==> config.mk <==
export PLATFORM = ihp-sg13g2
export DESIGN_NAME = uart_telemetria_tx
export DESIGN_NICKNAME = d
export VERILOG_FILES = /design/src/rtl/uart_telemetria_tx.sv
export SDC_FILE = /design/constraint.sdc
export NUM_CORES = 1
export LEC_CHECK = 0
export ABC_AREA = 1
export BUFFER_PORTS_ARGS = -buffer_cell sg13g2_buf_4
export CORE_MARGIN = 20
export CORE_UTILIZATION = 32
export CTS_BUF_LIST = sg13g2_buf_8 sg13g2_buf_16
export DETAILED_ROUTE_END_ITERATION = 16
export GPL_ROUTABILITY_DRIVEN = 1
export PLACE_DENSITY = 0.58
export SLEW_MARGIN = 20
export SYNTH_ARGS = -nofsm -noshare
export SYNTH_HDL_FRONTEND = slang
export SYNTH_SLANG_ARGS = --single-unit
==> constraint.sdc <==
create_clock -name clk -period 1.7 [get_ports clk]
set_clock_uncertainty 0.1 [all_clocks]
set_input_delay 0.34 -clock clk [delete_from_list [all_inputs] [get_ports clk]]
set_output_delay 0.34 -clock clk [all_outputs]
set_load 0.005 [all_outputs]
==> src/rtl/uart_telemetria_tx.sv <==
// uart_telemetria_tx
//
// Sends a 5-byte status frame to the host over 8N1 UART on a send request.
// The frame is {HEADER, humidity high nibble, humidity low byte, flags/plant
// type, 8-bit additive checksum}. Bit timing is derived from clk.
//
// Ports:
//   clk         system clock
//   rst         synchronous reset, active-high
//   enviar      send request, accepted when not busy
//   humedad     12-bit humidity value, snapshotted on acceptance
//   tipoPlanta  4-bit plant type, snapshotted on acceptance
//   regar       watering-request flag, snapshotted on acceptance
//   activarB    pump-active flag, snapshotted on acceptance
//   tx          serial output, idle high, driven from a flop
//   ocupado     high while a frame is being shifted out
//   hecho       one-cycle pulse in the cycle after the last stop bit

module uart_telemetria_tx #(
    parameter int unsigned CLKS_PER_BIT = 5208,
    parameter logic [7:0]  HEADER       = 8'hA5
) (
    input  logic        clk,
    input  logic        rst,
    input  logic        enviar,
    input  logic [11:0] humedad,
    input  logic [3:0]  tipoPlanta,
    input  logic        regar,
    input  logic        activarB,
    output logic        tx,
    output logic        ocupado,
    output logic        hecho
);

    typedef enum logic [2:0] {
        StIdle,
        StStart,
        StData,
        StStop,
        StDone
    } state_e;

    localparam logic [15:0] LastTick = 16'(CLKS_PER_BIT - 1);

    state_e      state_q;
    logic [15:0] tick_q;
    logic [2:0]  bit_q;
    logic [2:0]  byte_q;
    logic        tx_q;
    logic        ocupado_q;
    logic        hecho_q;

    // Snapshot of the reported values, frozen for the whole frame.
    logic [11:0] hum_q;
    logic [3:0]  tipo_q;
    logic        regar_q;
    logic        bomba_q;

    logic [7:0]  b1;
    logic [7:0]  b2;
    logic [7:0]  b3;
    logic [7:0]  chk;
    logic [7:0]  cur_byte;
    logic [2:0]  next_bit;
    logic        bit_end;
    logic        accept;

    assign b1       = {4'h0, hum_q[11:8]};
    assign b2       = hum_q[7:0];
    assign b3       = {2'b00, regar_q, bomba_q, tipo_q};
    // 8-bit sum, carries out of bit 7 are dropped.
    assign chk      = HEADER + b1 + b2 + b3;
    assign next_bit = bit_q + 3'd1;
    assign bit_end  = (tick_q == LastTick);
    assign accept   = enviar && !ocupado_q;

    always_comb begin
        cur_byte = HEADER;
        case (byte_q)
            3'd0:    cur_byte = HEADER;
            3'd1:    cur_byte = b1;
            3'd2:    cur_byte = b2;
            3'd3:    cur_byte = b3;
            default: cur_byte = chk;
        endcase
    end

    always_ff @(posedge clk) begin
        if (rst) begin
            state_q   <= StIdle;
            tick_q    <= 16'd0;
            bit_q     <= 3'd0;
            byte_q    <= 3'd0;
            tx_q      <= 1'b1;
            ocupado_q <= 1'b0;
            hecho_q   <= 1'b0;
            hum_q     <= 12'd0;
            tipo_q    <= 4'd0;
            regar_q   <= 1'b0;
            bomba_q   <= 1'b0;
        end else begin
            hecho_q <= 1'b0;
            case (state_q)
                // The DONE cycle also accepts, so frames can run back-to-back.
                StIdle, StDone: begin
                    if (accept) begin
                        hum_q     <= humedad;
                        tipo_q    <= tipoPlanta;
                        regar_q   <= regar;
                        bomba_q   <= activarB;
                        state_q   <= StStart;
                        ocupado_q <= 1'b1;
                        tx_q      <= 1'b0;
                        tick_q    <= 16'd0;
                        bit_q     <= 3'd0;
                        byte_q    <= 3'd0;
                    end else begin
                        state_q <= StIdle;
                        tx_q    <= 1'b1;
                    end
                end

                StStart: begin
                    if (bit_end) begin
                        tick_q  <= 16'd0;
                        bit_q   <= 3'd0;
                        tx_q    <= cur_byte[0];
                        state_q <= StData;
                    end else begin
                        tick_q <= tick_q + 16'd1;
                    end
                end

                StData: begin
                    if (bit_end) begin
                        tick_q <= 16'd0;
                        if (bit_q == 3'd7) begin
                            tx_q    <= 1'b1;
                            state_q <= StStop;
                        end else begin
                            bit_q <= next_bit;
                            tx_q  <= cur_byte[next_bit];
                        end
                    end else begin
                        tick_q <= tick_q + 16'd1;
                    end
                end

                StStop: begin
                    if (bit_end) begin
                        tick_q <= 16'd0;
                        if (byte_q == 3'd4) begin
                            byte_q    <= 3'd0;
                            tx_q      <= 1'b1;
                            ocupado_q <= 1'b0;
                            hecho_q   <= 1'b1;
                            state_q   <= StDone;
                        end else begin
                            // Next start bit follows the stop bit directly.
                            byte_q  <= byte_q + 3'd1;
                            tx_q    <= 1'b0;
                            state_q <= StStart;
                        end
                    end else begin
                        tick_q <= tick_q + 16'd1;
                    end
                end

                default: begin
                    state_q   <= StIdle;
                    tx_q      <= 1'b1;
                    ocupado_q <= 1'b0;
                end
            endcase
        end
    end

    assign tx      = tx_q;
    assign ocupado = ocupado_q;
    assign hecho   = hecho_q;

endmodule

==> results of run 1 <==
==> how the worst max path moves through the flow <==
stage                  start  endpoint  slack [ps]  depth (start not counted)
global placement    hum_q[9]        tx        -100                         21
finish              hum_q[9]        tx        -100                         21
floorplan           hum_q[9]        tx           2                         21
global route        hum_q[1]        tx        -300                         21
CTS                 hum_q[1]        tx         -90                         21
detailed placement  hum_q[9]        tx        -150                         21
==> layer usage <==
| layer | up-vias | wire length (µm) | part of all wire, % |
|---|---|---|---|
| Metal5 | - | 0 | 0 |
| Metal4 | 0 | 302 | 2.9 |
| Metal3 | 52 | 4442 | 42 |
| Metal2 | 1277 | 5750 | 55 |
| Metal1 | 1669 | - | - |
==> stage by stage <==
stage / cells / power [mW]
floorplan: 457 / 2.934
CTS: 569 / 4.250
detailed placement: 547 / 3.501
finish: 579 / 4.541
global route: 579 / 4.855
global placement: 547 / 3.477
==> worst max-delay path, stage by stage (launching register included) <==
cell	delay [ps]
dfrbpq_2	200
nand2_2	60
inv_2	40
nor2_1	40
xnor2_1	110
xor2_1	130
nor2_2	80
a21oi_2	80
o21ai_1	150
nand2_2	70
nand3_1	60
nand3_1	120
nand2_1	60
nand2_1	50
nand3_1	40
nand2_1	50
nand2_1	40
nand2_1	50
nand2_1	40
nand2_1	40
nand2_1	40
nand2_1	40
==> state kept, by name (all words and copies together) (netlist names), 3 cells and up <==
| signal | cells |
|---|---|
| bit_q | 3 |
| byte_q | 3 |
| hum_q | 12 |
| state_q | 3 |
| tick_q | 16 |
| tipo_q | 4 |
==> power breakdown <==
| part | switching, mW | internal, mW |
|---|---|---|
| logic | 1.07 | 0.917 |
| registers | 0.101 | 1.76 |
| clock network | 0.294 | 0.402 |
| total | 1.46 | 3.08 |
==> area by class of cell <==
type / instances / area, µm² / share of cell area [%]
Inverter: 80 / 475.4 / 6.623
Timing Repair Buffer: 114 / 1183 / 16.48
Multi-Input combinational cell: 277 / 2669 / 37.18
Sequential cell: 46 / 2266 / 31.57
Clock buffer: 9 / 212.3 / 2.958
Clock inverter: 7 / 38.10 / 0.5308
Tie cell: 46 / 333.8 / 4.651
==> placed cells by master (no fill, tap or decap), types with 4 or more instances in the layout <==
cell / Yosys / final
buf_1: 6 / 82
inv_1: 77 / 75
a21oi_1: 50 / 49
nand2_1: 49 / 47
tiehi: 1 / 46
o21ai_1: 40 / 40
dfrbpq_1: 46 / 39
nor2_1: 39 / 35
buf_4: 2 / 24
nand3_1: 18 / 18
buf_8: 0 / 13
nor2_2: 8 / 12
nor3_1: 16 / 12
xor2_1: 12 / 12
nand2_2: 7 / 9
inv_2: 3 / 9
a221oi_1: 9 / 9
dfrbpq_2: 0 / 7
nor3_2: 1 / 5
xnor2_1: 5 / 5
nand2b_1: 4 / 4
a22oi_1: 4 / 4
a21oi_2: 3 / 4
==> what timing repair did <==
item / CTS / global route
setup buffers: 6 / 10
resized for setup: 7 / 40
pin swaps: 7 / 15
setup endpoints to repair: 13 / 39
gates cloned: 0 / 0
==> kinds of logic (layout without fill, tap and decap cells) <==
kind of cell,after synthesis,count (layout),synth area share (%)
AND/OR/NAND/NOR,153,153,24.03
XOR/XNOR,17,17,4.609
flip-flops,46,46,42.09
other,1,46,0.1356
AO/OA/AOI/OAI,107,107,19.55
buffers and inverters,88,210,9.590
==> results.sh, run 1 <==
export IMPL_status="finished, violations left"
export IMPL_violations="setup timing"
export IMPL_synth_main_ff_cell="dfrbpq_1"
export IMPL_grt_pass1_vias=3025
export IMPL_drt_first_pass_iters=4
export IMPL_crit_type="reg2reg"
export IMPL_start_kind="flop"
export IMPL_yosys_register_bits=46
export IMPL_rsz0062_at_grt="true"
export IMPL_reg2reg_setup_slack_ps=-100
export IMPL_portBuffers=23
export IMPL_cts_hold_buf=0
export IMPL_postRouteAntennaNets=0
export IMPL_htreeDepth=3
export IMPL_n_tap_cell=0
export IMPL_metal3_usage_pct=8.064
export IMPL_ys_top_cells_by_area="dfrbpq_1 (42%), a21oi_1 (8.5%), inv_1 (7.8%)"
export IMPL_top_usage_layer="Metal2"
export IMPL_tritoncts_num_buffers=9
export IMPL_utilization_pct=44.56
export IMPL_hold_path_endpoint="tick_q[3]"
export IMPL_ys_types=27
export IMPL_reg2reg_depth=21
export IMPL_critPathRequiredTime_ps=1660
export IMPL_syn_avg_cell_area_um2=13.00
export IMPL_antenna_found_initial=0
export IMPL_initial_core_util_pct=33.24
export IMPL_crit_path_max_fanout=4
export IMPL_seq_area_frac_synth_pct=42.09
export IMPL_timing_final_ws_setup_ps=-95.67
export IMPL_hp_start="tick_q[3]"
export IMPL_grt_pass1_wl_um=17300
export IMPL_stdcell_area_mm2=0.007178
export IMPL_groute_usage_overall_pct=5.207
export IMPL_gr_total_overflow=0
export IMPL_synth_area_mm2=0.005354
export IMPL_pre_cts_ws_ps=-146.0
export IMPL_holdPathStages=2
export IMPL_synth_most_common_cell="inv_1"
export IMPL_ctsLongestPathBuffers=2
export IMPL_rows=33
export IMPL_n_fill_cell=1028
export IMPL_die_area_mm2=0.02868
export IMPL_setup_violations=1
export IMPL_grtUsagemetal2_pct=13.40
export IMPL_routed_via_density=5.178
export IMPL_fin_crit_ps=1796
export IMPL_clk_pin_slew_ps=30
export IMPL_fanout_violations=0
export IMPL_grt_max_degree=9
export IMPL_yosysWarnings=1
export IMPL_powerDensity_mw_per_mm2=632.6
export IMPL_slew_headroom_pct=89.29
export IMPL_fin_crit_sh_pct=105.6
export IMPL_wire_per_inst_um=18.13
export IMPL_drv_slew=0
export IMPL_hold_viol=0
export IMPL_cts_root_buf="buf_8"
export IMPL_layout_drive_gt1_share_pct=16.06
export IMPL_place_area_mm2=0.006526
export IMPL_remaining_drc_errors=0
export IMPL_timing_rr_start="hum_q[9]"
export IMPL_reg2reg_to="tx"
export IMPL_final_nets=595
export IMPL_hpwl_um=8285
export IMPL_boundaryPins=24
export IMPL_max_freq_mhz=556.9
export IMPL_ir_worst_vdd_mv=10.52
export IMPL_synthesis_instances=412
export IMPL_fp_dieH_um=169.4
export IMPL_fin_hold_ws_ps=184.7
export IMPL_die_width_um=169.4
export IMPL_worst_hold_path_type="reg2reg"
export IMPL_core_area_mm2=0.01611
export IMPL_cap_violations=0
export IMPL_wl_um=10500
export IMPL_yosysTopAreaCell="dfrbpq_1"
export IMPL_tightest_slew_ps=268.5
export IMPL_cts_tree="built"
export IMPL_endpoint_kind="flop"
export IMPL_synth_top_cell_area_share_pct=42.09
export IMPL_arrival_ps=1760
export IMPL_clkLatencyLatePin_ps=180
export IMPL_p_leak_nw=586.1
export IMPL_use_metal4_pct=0
export IMPL_vias=2998
export IMPL_clkSinkCount=46
export IMPL_n_antenna_cell=0
export IMPL_area_growth_pct=34.06
export IMPL_finalSetupTns_ps=-95.67
export IMPL_synthTopCellsByCount="inv_1 (77), a21oi_1 (50), nand2_1 (49), dfrbpq_1 (46), o21ai_1 (40)"
export IMPL_drt_iter0_drc=111
export IMPL_gp_congestion=0.4559
Power figures use the tool's default switching activity.
==> run 2, diff against run 1 <==
- ABC_AREA: 1 -> default
- CELL_PAD_IN_SITES_DETAIL_PLACEMENT: default -> 0
- CELL_PAD_IN_SITES_GLOBAL_PLACEMENT: default -> 1
- PLACE_DENSITY: 0.58 -> 0.68
==> results.sh, run 2 <==
export IMPL_status="finished, violations left"
export IMPL_violations="setup timing"
export IMPL_rsz0062_at_grt="true"
export IMPL_pre_cts_ws_ps=-200.5
export IMPL_multi_input_area_mm2=0.003417
export IMPL_timing_final_ws_setup_ps=-179.8
export IMPL_drt_iter0_drc=175
export IMPL_cpMaxStageDelayCell="or4_1"
export IMPL_stdcell_area_mm2=0.007472
export IMPL_boundaryPins=24
export IMPL_start_kind="flop"
export IMPL_crit_family="compound AO/OA/AOI/OAI gates"
export IMPL_rows=35
export IMPL_p_leak_nw=687.1
export IMPL_portBuffers=23
export IMPL_ir_worst_vdd_mv=8.378
export IMPL_synthesis_instances=437
export IMPL_routed_via_density=5.655
export IMPL_synth_most_common_cell="nand2_1"
export IMPL_synth_top_cell_area_share_pct=37.08
export IMPL_crit_chain="xnor2_1, buf_1, buf_1, xor2_1, a21o_1, a21o_1, and2_1, mux2_1, or4_1, a221oi_1, a221oi_1"
export IMPL_groute_usage_overall_pct=5.557
export IMPL_wl_um=12670
export IMPL_slew_headroom_pct=89.90
export IMPL_syn_avg_cell_area_um2=13.91
export IMPL_crit_type="reg2reg"
export IMPL_yosys_register_bits=46
export IMPL_tightest_slew_ps=253.4
export IMPL_grt_pass1_wl_um=20440
export IMPL_n_antenna_cell=0
export IMPL_ys_types=36
export IMPL_gr_total_overflow=0
export IMPL_ys_top_cells_by_area="dfrbpq_1 (37%), nand2_1 (7.8%), a21oi_1 (6.3%)"
export IMPL_setup_violations=1
export IMPL_finalNonFillerCells=591
export IMPL_n_tap_cell=0
export IMPL_clkLatencyLatePin_ps=180
export IMPL_core_area_mm2=0.01816
export IMPL_yosysWarnings=1
export IMPL_cap_violations=0
export IMPL_fin_crit_sh_pct=110.6
export IMPL_n_fill_cell=1202
export IMPL_wire_per_inst_um=21.45
export IMPL_top_register="tick_q"
export IMPL_die_area_mm2=0.03162
export IMPL_mostFrequentLayoutCells="buf_1 (99), nand2_1 (65), tiehi (46)"
export IMPL_vias=3342
export IMPL_initial_core_util_pct=33.47
export IMPL_synthTopCellsByCount="nand2_1 (65), dfrbpq_1 (46), a21oi_1 (42), nor2_1 (35), o21ai_1 (26)"
export IMPL_powerDensity_mw_per_mm2=362.3
export IMPL_drt_first_pass_iters=4
export IMPL_top_regs="tick_q x16, hum_q x12, tipo_q x4"
export IMPL_layout_drive_gt1_share_pct=9.814
export IMPL_cts_tree="built"
export IMPL_yosysTopAreaCell="dfrbpq_1"
export IMPL_worst_hold_path_type="reg2reg"
export IMPL_grt_max_degree=9
export IMPL_area_growth_pct=22.93
export IMPL_drv_slew=0
export IMPL_htreeDepth=3
export IMPL_place_area_mm2=0.007034
export IMPL_ff_latch_area_mm2=0.002261
export IMPL_ctsLongestPathBuffers=2
export IMPL_arrival_ps=1830
export IMPL_fanout_violations=0
export IMPL_grt_pass1_vias=3414
export IMPL_crit_path_max_incr_delay_ps=200
export IMPL_max_freq_mhz=532.0
export IMPL_gp_congestion=0.4789
export IMPL_largest_reg_flops=16
export IMPL_hold_viol=0
export IMPL_cts_root_buf="buf_8"
export IMPL_critPathRequiredTime_ps=1650
export IMPL_clk_pin_slew_ps=30
export IMPL_antenna_found_initial=0
export IMPL_die_width_um=177.8
export IMPL_synth_main_ff_cell="dfrbpq_1"
export IMPL_synth_area_mm2=0.006078
export IMPL_remaining_drc_errors=0
export IMPL_cp_num_buf_inv=2
export IMPL_clkSinkCount=46
export IMPL_postRouteAntennaNets=0
export IMPL_tritoncts_num_buffers=9
export IMPL_fin_crit_ps=1880
export IMPL_final_common_cell="buf_1"
export IMPL_hpwl_um=9907
export IMPL_dp_cells=556
export IMPL_crit_path_max_fanout=3
export IMPL_seq_area_frac_synth_pct=37.08
export IMPL_final_nets=607
export IMPL_fp_dieH_um=177.8
export IMPL_cts_hold_buf=0
export IMPL_endpoint_kind="flop"
[run 2: cell count changes after synthesis, moves of 7 or more]
cell     delta
a21oi_1     -8
a21o_1      +9
and2_1     +13
and3_1      +7
inv_1      -61
xnor2_1    +17
o21ai_1    -14
nand2_1    +16
a22oi_1     +8
buf_1      +19
nor2_2      -8
[run 2: stage by stage]
stage                     hold slack [ps]  total power, mW  util, %  TNS [ps]
after detailed placement            199.7            2.005    38.73    -200.5
final                               202.5            2.707    41.14    -179.8
after CTS                           207.9            2.725    40.51    -117.7
after global placement              191.4            2.000    38.73    -126.1
after floorplan                     182.3            1.848        -    -101.9
after global routing                219.7            2.825    41.14    -299.4
[run 2: worst paths after layout]
kind / from / end / slack, ps / cells after the start
worst max-delay path: hum_q[9] / tx / -180 / 11
worst max register to register: hum_q[9] / tx / -180 / 11
worst min-delay path: hum_q[6] / hum_q[6] / 200 / 2
worst min register to register: hum_q[6] / hum_q[6] / 200 / 2
[run 2: cell type report]
class | count | area share (%)
Clock inverter | 7 | 0.5100
Sequential cell | 46 | 30.26
Tie cell | 46 | 4.468
Inverter | 17 | 1.263
Clock buffer | 9 | 2.841
Timing Repair Buffer | 129 | 14.93
Multi-Input combinational cell | 337 | 45.73
[run 2: layer usage]
layer	part of all wire, %	vias up	track usage, %	wire [µm]
Metal1	-	1801	-	-
Metal5	0	-	0	0
Metal2	54	1478	13.97	6881
Metal3	44	63	8.843	5559
Metal4	1.8	0	0	234
[run 2: worst min-delay path: cells and delay by family (launching register included)]
family	cells	cell delay, ps
DFF	1	180
and+or+nand+nor	1	40
AOI/OAI and AO/OA	1	50
[run 2: cells by family after synthesis]
| family | Yosys count | synth area share, % |
|---|---|---|
| DFF | 46 | 37.08 |
| other | 1 | 0.1194 |
| xor gates and xnor gates | 28 | 6.687 |
| and+or+nand+nor | 200 | 29.02 |
| buffers and inverters | 53 | 7.404 |
| muxes | 7 | 2.448 |
| AOI/OAI and AO/OA | 102 | 17.25 |
[run 2: what timing repair did]
action,in CTS,in global routing
setup buffers,8,11
setup endpoints to repair,1,7
pin swaps,11,9
resized for setup,5,9
[run 2: power breakdown]
part,internal [mW],switching [mW]
clock,0.402,0.287
sequential,1.52,0.0265
combinational,0.210,0.262
==> run 3, diff against run 2 <==
- RECOVER_POWER: default -> 100
==> results.sh, run 3 (same netlist as run 2, synthesis figures left out) <==
export IMPL_slew_headroom_pct=89.90
export IMPL_gr_total_overflow=0
export IMPL_clk_pin_slew_ps=30
export IMPL_crit_type="reg2reg"
export IMPL_wire_per_inst_um=21.46
export IMPL_start_kind="flop"
export IMPL_finalNonFillerCells=591
export IMPL_boundaryPins=24
export IMPL_violations="setup timing"
export IMPL_grt_max_degree=9
export IMPL_fanout_violations=0
export IMPL_sw_frac_of_total_pct=21.24
export IMPL_p_leak_nw=686.6
export IMPL_n_antenna_cell=0
export IMPL_groute_usage_overall_pct=5.557
export IMPL_reg2reg_to="tx"
export IMPL_pwr_share_seq_pct=57.2
export IMPL_clkPwrFrac_pct=25.5
export IMPL_ir_worst_vdd_mv=8.377
export IMPL_cts_root_buf="buf_8"
export IMPL_fin_crit_ps=1883
export IMPL_htreeDepth=3
export IMPL_drt_first_pass_iters=4
export IMPL_p_int_mw=2.129
export IMPL_reg2reg_depth=11
export IMPL_layout_drive_gt1_share_pct=8.460
export IMPL_status="finished, violations left"
export IMPL_endpoint_kind="flop"
export IMPL_utilization_pct=41.07
export IMPL_drv_slew=0
export IMPL_cts_hold_buf=0
export IMPL_powerDensity_mw_per_mm2=362.5
export IMPL_reg2reg_setup_slack_ps=-180
export IMPL_hold_viol=0
export IMPL_cts_tree="built"
export IMPL_die_width_um=177.8
export IMPL_p_comb_share_pct=17.3
export IMPL_final_nets=607
export IMPL_clkLatencyLatePin_ps=180
export IMPL_hpwl_um=9907
export IMPL_top_regs="tick_q x16, hum_q x12, tipo_q x4"
export IMPL_remaining_drc_errors=0
export IMPL_tightest_slew_ps=253.4
export IMPL_top_register="tick_q"
export IMPL_place_area_mm2=0.007034
export IMPL_setup_violations=1
export IMPL_antenna_found_initial=0
export IMPL_stdcell_area_mm2=0.007459
export IMPL_routed_via_density=5.660
export IMPL_p_switching_mw=0.5741
export IMPL_largest_reg_flops=16
export IMPL_crit_family="compound AO/OA/AOI/OAI gates"
export IMPL_worst_hold_path_type="reg2reg"
export IMPL_critPathRequiredTime_ps=1640
export IMPL_cp_num_buf_inv=2
export IMPL_crit_path_max_incr_delay_ps=200
export IMPL_fp_dieH_um=177.8
export IMPL_ctsLongestPathBuffers=2
export IMPL_postRouteAntennaNets=0
export IMPL_cpMaxStageDelayCell="or4_1"
export IMPL_wl_um=12680
export IMPL_timing_final_ws_setup_ps=-182.7
export IMPL_rsz0062_at_grt="true"
export IMPL_clkSinkCount=46
export IMPL_hold_path_endpoint="hum_q[6]"
export IMPL_dp_cells=556
export IMPL_timing_rr_start="hum_q[9]"
export IMPL_mostFrequentLayoutCells="buf_1 (100), nand2_1 (66), tiehi (46)"
export IMPL_hp_start="hum_q[6]"
export IMPL_pre_cts_ws_ps=-200.5
export IMPL_area_growth_pct=22.72
export IMPL_final_common_cell="buf_1"
export IMPL_arrival_ps=1830
export IMPL_rows=35
export IMPL_grt_pass1_vias=3414
export IMPL_die_area_mm2=0.03162
export IMPL_tritoncts_num_buffers=9
export IMPL_crit_path_max_fanout=3
export IMPL_initial_core_util_pct=33.47
export IMPL_max_freq_mhz=531.1
export IMPL_crit_chain="xnor2_1, buf_1, buf_1, xor2_1, a21o_1, a21o_1, and2_1, mux2_1, or4_1, a221oi_1, a221oi_1"
export IMPL_core_area_mm2=0.01816
export IMPL_fin_crit_sh_pct=110.7
export IMPL_drt_iter0_drc=177
export IMPL_gp_congestion=0.4789
export IMPL_n_tap_cell=0
export IMPL_cap_violations=0
export IMPL_vias=3345
export IMPL_holdPathStages=2
export IMPL_portBuffers=23
export IMPL_grt_pass1_wl_um=20440
[run 3: cell types whose count changed in the layout (fill, tap and decap cells not counted), sizes merged]
| cell | change |
|---|---|
| buf | -3 |
| dlygate4sd2 | +3 |
[run 3: power groups by stage]
stage	clock network [mW]	logic (mW)	registers [mW]
detailed placement	0	0.444	1.56
finish	0.690	0.469	1.55
global route	0.746	0.525	1.55
floorplan	0	0.296	1.55
CTS	0.716	0.463	1.55
global placement	0	0.442	1.56
[run 3: how the worst max path moves through the flow]
| stage | to | startpoint | cells past startpoint |
|---|---|---|---|
| 2_1_floorplan | tx | hum_q[9] | 11 |
| 3_3_place_gp | tx | hum_q[9] | 10 |
| 3_5_place_dp | tx | hum_q[9] | 9 |
| 4_1_cts | tx | tipo_q[3] | 10 |
| 5_1_grt | tx | hum_q[9] | 11 |
| 6_report | tx | hum_q[9] | 11 |
[run 3: routing by layer]
metal | global-route usage (%) | wire (µm) | up-vias
Metal3 | 8.843 | 5531 | 67
Metal5 | 0 | 20 | -
Metal2 | 13.97 | 6883 | 1475
Metal1 | - | - | 1801
Metal4 | 0 | 247 | 2
[run 3: worst reg2reg max path, stage by stage, from the launching register on]
cell and delay, ps:
dfrbpq_2 190, xnor2_1 120, buf_1 100, buf_1 70, xor2_1 140, a21o_1 160, a21o_1 130, and2_1 120
mux2_1 160, or4_1 200, a221oi_1 150, a221oi_1 100
[run 3: layout make-up]
class / count / area, µm²
Multi-Input combinational cell: 337 / 3406
Tie cell: 46 / 333.8
Fill cell: 1206 / 10700
Clock inverter: 7 / 38.10
Sequential cell: 46 / 2261
Inverter: 17 / 94.35
Timing Repair Buffer: 129 / 1114
Clock buffer: 9 / 212.3
[run 3: timing repair]
action	CTS	global route
setup endpoints to repair	1	7
gates resized for setup	5	9
setup buffers	8	11
pin swaps	11	9
endpoints found under the hold margin	0	0
[run 3: through the flow]
| stage | hold WS, ps | power (mW) | setup TNS [ps] |
|---|---|---|---|
| after global placement | 191.4 | 2.000 | -126.1 |
| final | 203.0 | 2.704 | -182.7 |
| after detailed placement | 199.7 | 2.005 | -200.5 |
| after global routing | 219.7 | 2.821 | -433.1 |
| after CTS | 207.9 | 2.725 | -117.7 |
| after floorplan | 182.3 | 1.848 | -101.9 |
